<file path="src/rtl/regfile_wb.sv">
// RV32I integer register file with write-back port and a one-deep load scoreboard.
// Optional same-cycle write/load-return bypass is enabled by defining REGFILE_BYPASS_EN.
module regfile_wb #(
  parameter int XLEN = 32,
  parameter int AW   = 5
) (
  input  logic            clk,
  input  logic            rst_n,
  input  logic [AW-1:0]   rs1_addr,
  input  logic [AW-1:0]   rs2_addr,
  output logic [XLEN-1:0] rv1,
  output logic [XLEN-1:0] rv2,
  input  logic            wr_en,
  input  logic [AW-1:0]   wr_addr,
  input  logic [XLEN-1:0] wr_data,
  input  logic            ld_issue,
  input  logic [AW-1:0]   ld_rd,
  input  logic            ld_valid,
  input  logic [XLEN-1:0] ld_data,
  output logic            ld_ready,
  output logic            stall,
  output logic            busy
);

  localparam int NREG = 1 << AW;

  typedef enum logic {IDLE, PEND} state_t;

  state_t          r_state, w_state_nxt;
  logic [AW-1:0]   r_pend_rd, w_pend_rd_nxt;
  logic            r_kill, w_kill_nxt;
  logic [XLEN-1:0] r_regs [NREG];

  logic            w_pend;
  logic            w_ld_commit;
  logic            w_rd_match;
  logic            w_use_hazard;

  assign w_pend      = (r_state == PEND);
  // Returned load data is written only if no younger write has claimed the register.
  assign w_ld_commit = w_pend && ld_valid && !r_kill && (r_pend_rd != '0);
  assign w_rd_match  = (r_pend_rd != '0) &&
                       ((rs1_addr == r_pend_rd) || (rs2_addr == r_pend_rd));

`ifdef REGFILE_BYPASS_EN
  assign w_use_hazard = w_pend && !ld_valid && w_rd_match;
`else
  assign w_use_hazard = w_pend && w_rd_match;
`endif

  always_ff @(posedge clk or negedge rst_n) begin
    if (!rst_n) begin
      r_state   <= IDLE;
      r_pend_rd <= '0;
      r_kill    <= 1'b0;
    end else begin
      r_state   <= w_state_nxt;
      r_pend_rd <= w_pend_rd_nxt;
      r_kill    <= w_kill_nxt;
    end
  end

  always_comb begin
    w_state_nxt   = r_state;
    w_pend_rd_nxt = r_pend_rd;
    w_kill_nxt    = r_kill;
    ld_ready      = 1'b0;
    busy          = 1'b0;
    stall         = w_use_hazard;
    case (r_state)
      IDLE: begin
        if (ld_issue) begin
          w_state_nxt   = PEND;
          w_pend_rd_nxt = ld_rd;
          w_kill_nxt    = 1'b0;
        end
      end
      PEND: begin
        ld_ready = 1'b1;
        busy     = 1'b1;
        // A second load cannot be accepted while one is in flight.
        if (ld_issue) stall = 1'b1;
        if (wr_en && (wr_addr == r_pend_rd)) w_kill_nxt = 1'b1;
        if (ld_valid) w_state_nxt = IDLE;
      end
      default: w_state_nxt = IDLE;
    endcase
  end

  // x0 is never written, so it stays at its reset value of zero.
  always_ff @(posedge clk or negedge rst_n) begin
    if (!rst_n) begin
      for (int i = 0; i < NREG; i++) r_regs[i] <= '0;
    end else begin
      for (int i = 1; i < NREG; i++) begin
        if (wr_en && (wr_addr == AW'(i))) begin
          r_regs[i] <= wr_data;
        end else if (w_ld_commit && (r_pend_rd == AW'(i))) begin
          r_regs[i] <= ld_data;
        end
      end
    end
  end

`ifdef REGFILE_BYPASS_EN
  // The ALU write-back is younger than the load, so it takes priority in the bypass.
  assign rv1 = (rs1_addr == '0)                            ? '0 :
               (wr_en && (wr_addr == rs1_addr))            ? wr_data :
               (w_ld_commit && (r_pend_rd == rs1_addr))    ? ld_data :
                                                             r_regs[rs1_addr];
  assign rv2 = (rs2_addr == '0)                            ? '0 :
               (wr_en && (wr_addr == rs2_addr))            ? wr_data :
               (w_ld_commit && (r_pend_rd == rs2_addr))    ? ld_data :
                                                             r_regs[rs2_addr];
`else
  assign rv1 = (rs1_addr == '0) ? '0 : r_regs[rs1_addr];
  assign rv2 = (rs2_addr == '0) ? '0 : r_regs[rs2_addr];
`endif

endmodule

</file>
<file path="config.mk">
export PLATFORM = asap7
export DESIGN_NAME = regfile_wb
export DESIGN_NICKNAME = d
export VERILOG_FILES = /design/src/rtl/regfile_wb.sv
export SDC_FILE = /design/constraint.sdc
export NUM_CORES = 2
export LEC_CHECK = 0
export BUFFER_PORTS_ARGS = -buffer_cell BUFx2_ASAP7_75t_R
export CORE_UTILIZATION = 50
export CORNER = BC
export CTS_CLUSTER_SIZE = 14
export DETAILED_ROUTE_END_ITERATION = 6
export PLACE_DENSITY = 0.7
export RECOVER_POWER = 50
export SLEW_MARGIN = 20
export SYNTH_ARGS = -nofsm -noshare
export SYNTH_HDL_FRONTEND = slang
export SYNTH_SLANG_ARGS = --single-unit
</file>
<file path="constraint.sdc">
# times in ps, capacitances in fF
create_clock -name clk -period 580 [get_ports clk]
set_input_delay 87 -clock clk [delete_from_list [all_inputs] [get_ports clk]]
set_output_delay 87 -clock clk [all_outputs]
set_load 2 [all_outputs]
</file>
==> out/results.txt <==
Status: finished, violations left
Failing checks: max-slew violations
Mapped cell area: 1150 um^2
Routed Antenna Nets: 0
Final Critical Period: 553 ps
Sink Count: 999
Total number of vias: 97000
I/O Buffers: 155
DIE AREA: 2500 um^2
Top delay family on crit path: buffers and inverters
CP Capture Type: primary output
Synth Warn #: 1
Max-cap viol count: 0
NetSw: 0.00434 W
Total power: 0.0131 W
Final Net Count: 9783
Clk_skew: 11.2 ps
Synth cell types: 34
Most common flop cell mapped by yosys: DFFASRHQNx1
Num CTS Buffers: 81
Die Ht: 50.0 um
Clock latency on the worst-skew pair: 81 ps
Setup tns final: 0 ps
Routability cong.: 0.643
Pwr/cell area: 11000 nW/um^2
Combinational Power Share: 36.4%
Routed Wire Length: 39600 um
Arrival time of the worst setup path: 466 ps
Register share of total power: 41.1%
Largest net degree at the start of global routing: 105
Pint: 0.00876 W
I/O pin total: 156
Critical Setup Path Class: in2out
DR iter-0 viols: 2899
Clk pin slew, worst setup/hold paths: 12 ps
Root Driver: BUFx16f
Critical Path RT: 493 ps
Largest area contributor in the synthesized netlist: DFFASRHQNx1
Share of layout cells above drive strength 1: 33.3%
Most common cell in the netlist: NAND2x1
Total core area: 2290 um^2
Resized Gates After CTS: 0
Register bit total from synthesis: 999
Crit path max-delay cell type: AO21x1
Post-layout util: 52.2%
# hold bufs at CTS: 1
Cell Rows: 177
Chip width: 50.0 um
GRT overflow: 0
PnR worst setup slack: 27.4 ps
VDD IR max: 0.00555 V
M2 WL: 11400 um
First drt pass iteration count: 4
Period utilization: 95.3%
CP Max Fanout: 55
M4 routed WL: 8000 um
Relative slew slack: -40.7%
Delay of the slowest critical-path stage: 45 ps
Synth cell count leaders: 1523 x NAND2x1, 1445 x AO21x1, 999 x DFFASRHQNx1
Pre-CTS WS: 64.1 ps
Hold WC Path Type: in2reg
Maximum root-to-sink buffer count: 3
Least-Margin Pin Slew: 450 ps
Area share of the largest cell type after synthesis: 32.9%
Pleak: 662 nW
GRT Total Usage: 18.2%
Setup crit start kind: input pin
Worst path buffer plus inverter count: 5
Clock network fraction of total power: 22.5%
Vias in the first global route: 81100
Max-slew violations: 97
Asr flop ratio synth: 100%
RSZ-0062 raised after global routing: false
Synth area leaders: DFFASRHQNx1 33%, NAND2x1 12%, AO21x1 11%
Synthesized area per cell: 0.124 um^2
Mapped Cells: 9277
Register area share after synthesis: 32.9%
Final Hold Viols: 0
Sw Share: 33.1%
Layout area overhead: 3.85%
Crit-path cells: BUFx8, BUFx16f, INVx2, BUFx6f, AO21x1, OA221x2, AOI221x1, AO31x2, BUFx2
Final setup violation count: 0
Diode count: 0
DR WL/cell: 3.90 um
Max H-tree Level: 3
HPWL after DPL: 24500 um
Routed wl M3: 18400 um
Fmax: 1810 MHz
Drt drc: 0
Setup bufs post-CTS: 0
Vias/cell: 9.56
Initial Utilization: 50.2%
Global-route wire length before repair: 54700 um
CTS tree: built
-- power by group through the flow --
| stage | clock network, W | logic (W) | registers (W) |
|---|---|---|---|
| floorplan | 0 | 0.00414 | 0.00523 |
| global placement | 0 | 0.00461 | 0.00539 |
| detailed placement | 0 | 0.00466 | 0.00539 |
| CTS | 0.00293 | 0.00468 | 0.00535 |
| global route | 0.00301 | 0.00491 | 0.00543 |
| finish | 0.00295 | 0.00477 | 0.00538 |
-- layout by cell type (no fill, tap or decap), types with 4 or more instances in the layout --
| cell type | n |
|---|---|
| AND2x2 | 943 |
| AND3x1 | 269 |
| AND4x1 | 11 |
| AND5x1 | 12 |
| AO21x1 | 1445 |
| AO31x2 | 64 |
| AO32x2 | 6 |
| AOI211x1 | 64 |
| AOI221x1 | 64 |
| BUFx16f | 12 |
| BUFx2 | 175 |
| BUFx24 | 76 |
| BUFx3 | 156 |
| BUFx6f | 43 |
| DFFASRHQNx1 | 999 |
| INVx1 | 461 |
| INVx2 | 7 |
| NAND2x1 | 1523 |
| NOR2x1 | 323 |
| OA211x2 | 769 |
| OA21x2 | 887 |
| OA221x2 | 64 |
| OAI21x1 | 131 |
| OR2x2 | 5 |
| OR4x1 | 143 |
| OR5x1 | 15 |
| TIEHIx1 | 999 |
| XNOR2x2 | 10 |
| XOR2x2 | 4 |
-- flip-flops by register name, summed over array words and instances (netlist names) --
signal     flops
r_kill         1
r_regs       992
r_state        1
r_pend_rd      5
-- kinds of logic (layout without fill, tap and decap cells) --
group	count (synthesis)	after routing	synth area share [%]
buf+inv	1513	937	9.03
simple gates	3253	3253	25.0
compound gates	3497	3497	32.8
xor+xnor	14	14	0.195
flops	999	999	32.9
other cells	1	999	0.00380
-- path summary, 6_finish.rpt --
path / start / slack [ps] / to / cells past startpoint
max: rs1_addr[0] / 27 / rv1[23] / 9
min: ld_valid / 17 / r_state / 2
max reg2reg: r_pend_rd[3] / 177 / r_regs[354] / 6
min reg2reg: r_regs[121] / 49 / r_regs[121] / 2
max in group asynchronous: rst_n / 246 / r_regs[865] / 4
min in group asynchronous: rst_n / 28 / r_regs[443] / 2
-- cell type report --
| cell class | count | area [um^2] |
|---|---|---|
| clock buffer | 85 | 36.1 |
| multi-input combinational | 6764 | 667 |
| sequential | 999 | 379 |
| tap | 443 | 12.9 |
| timing repair buffer | 379 | 34.0 |
| fill | 11700 | 1090 |
| tie | 999 | 43.7 |
| inverter | 470 | 20.7 |
| clock inverter | 3 | 0.642 |
-- per-layer routing --
layer | up-vias | track usage, % | share of wire [%]
M1 | 31500 | - | -
M2 | 53500 | 39.9 | 29
M3 | 10800 | 35.8 | 47
M4 | 1096 | 9.12 | 20
M5 | 60 | 4.83 | 4.2
M6 | 8 | 0.0981 | 0.15
M7 | - | 0.0838 | 0.058
-- per-stage QoR --
stage	hold WS [ps]	std cells	instance area [um^2]
detailed placement	47.7	10000	1160
finish	17.0	10100	1190
global route	15.3	10100	1190
global placement	48.1	10000	1160
CTS	5.82	10100	1190
floorplan	46.8	10300	1190
(Power assumes the default switching activity.)
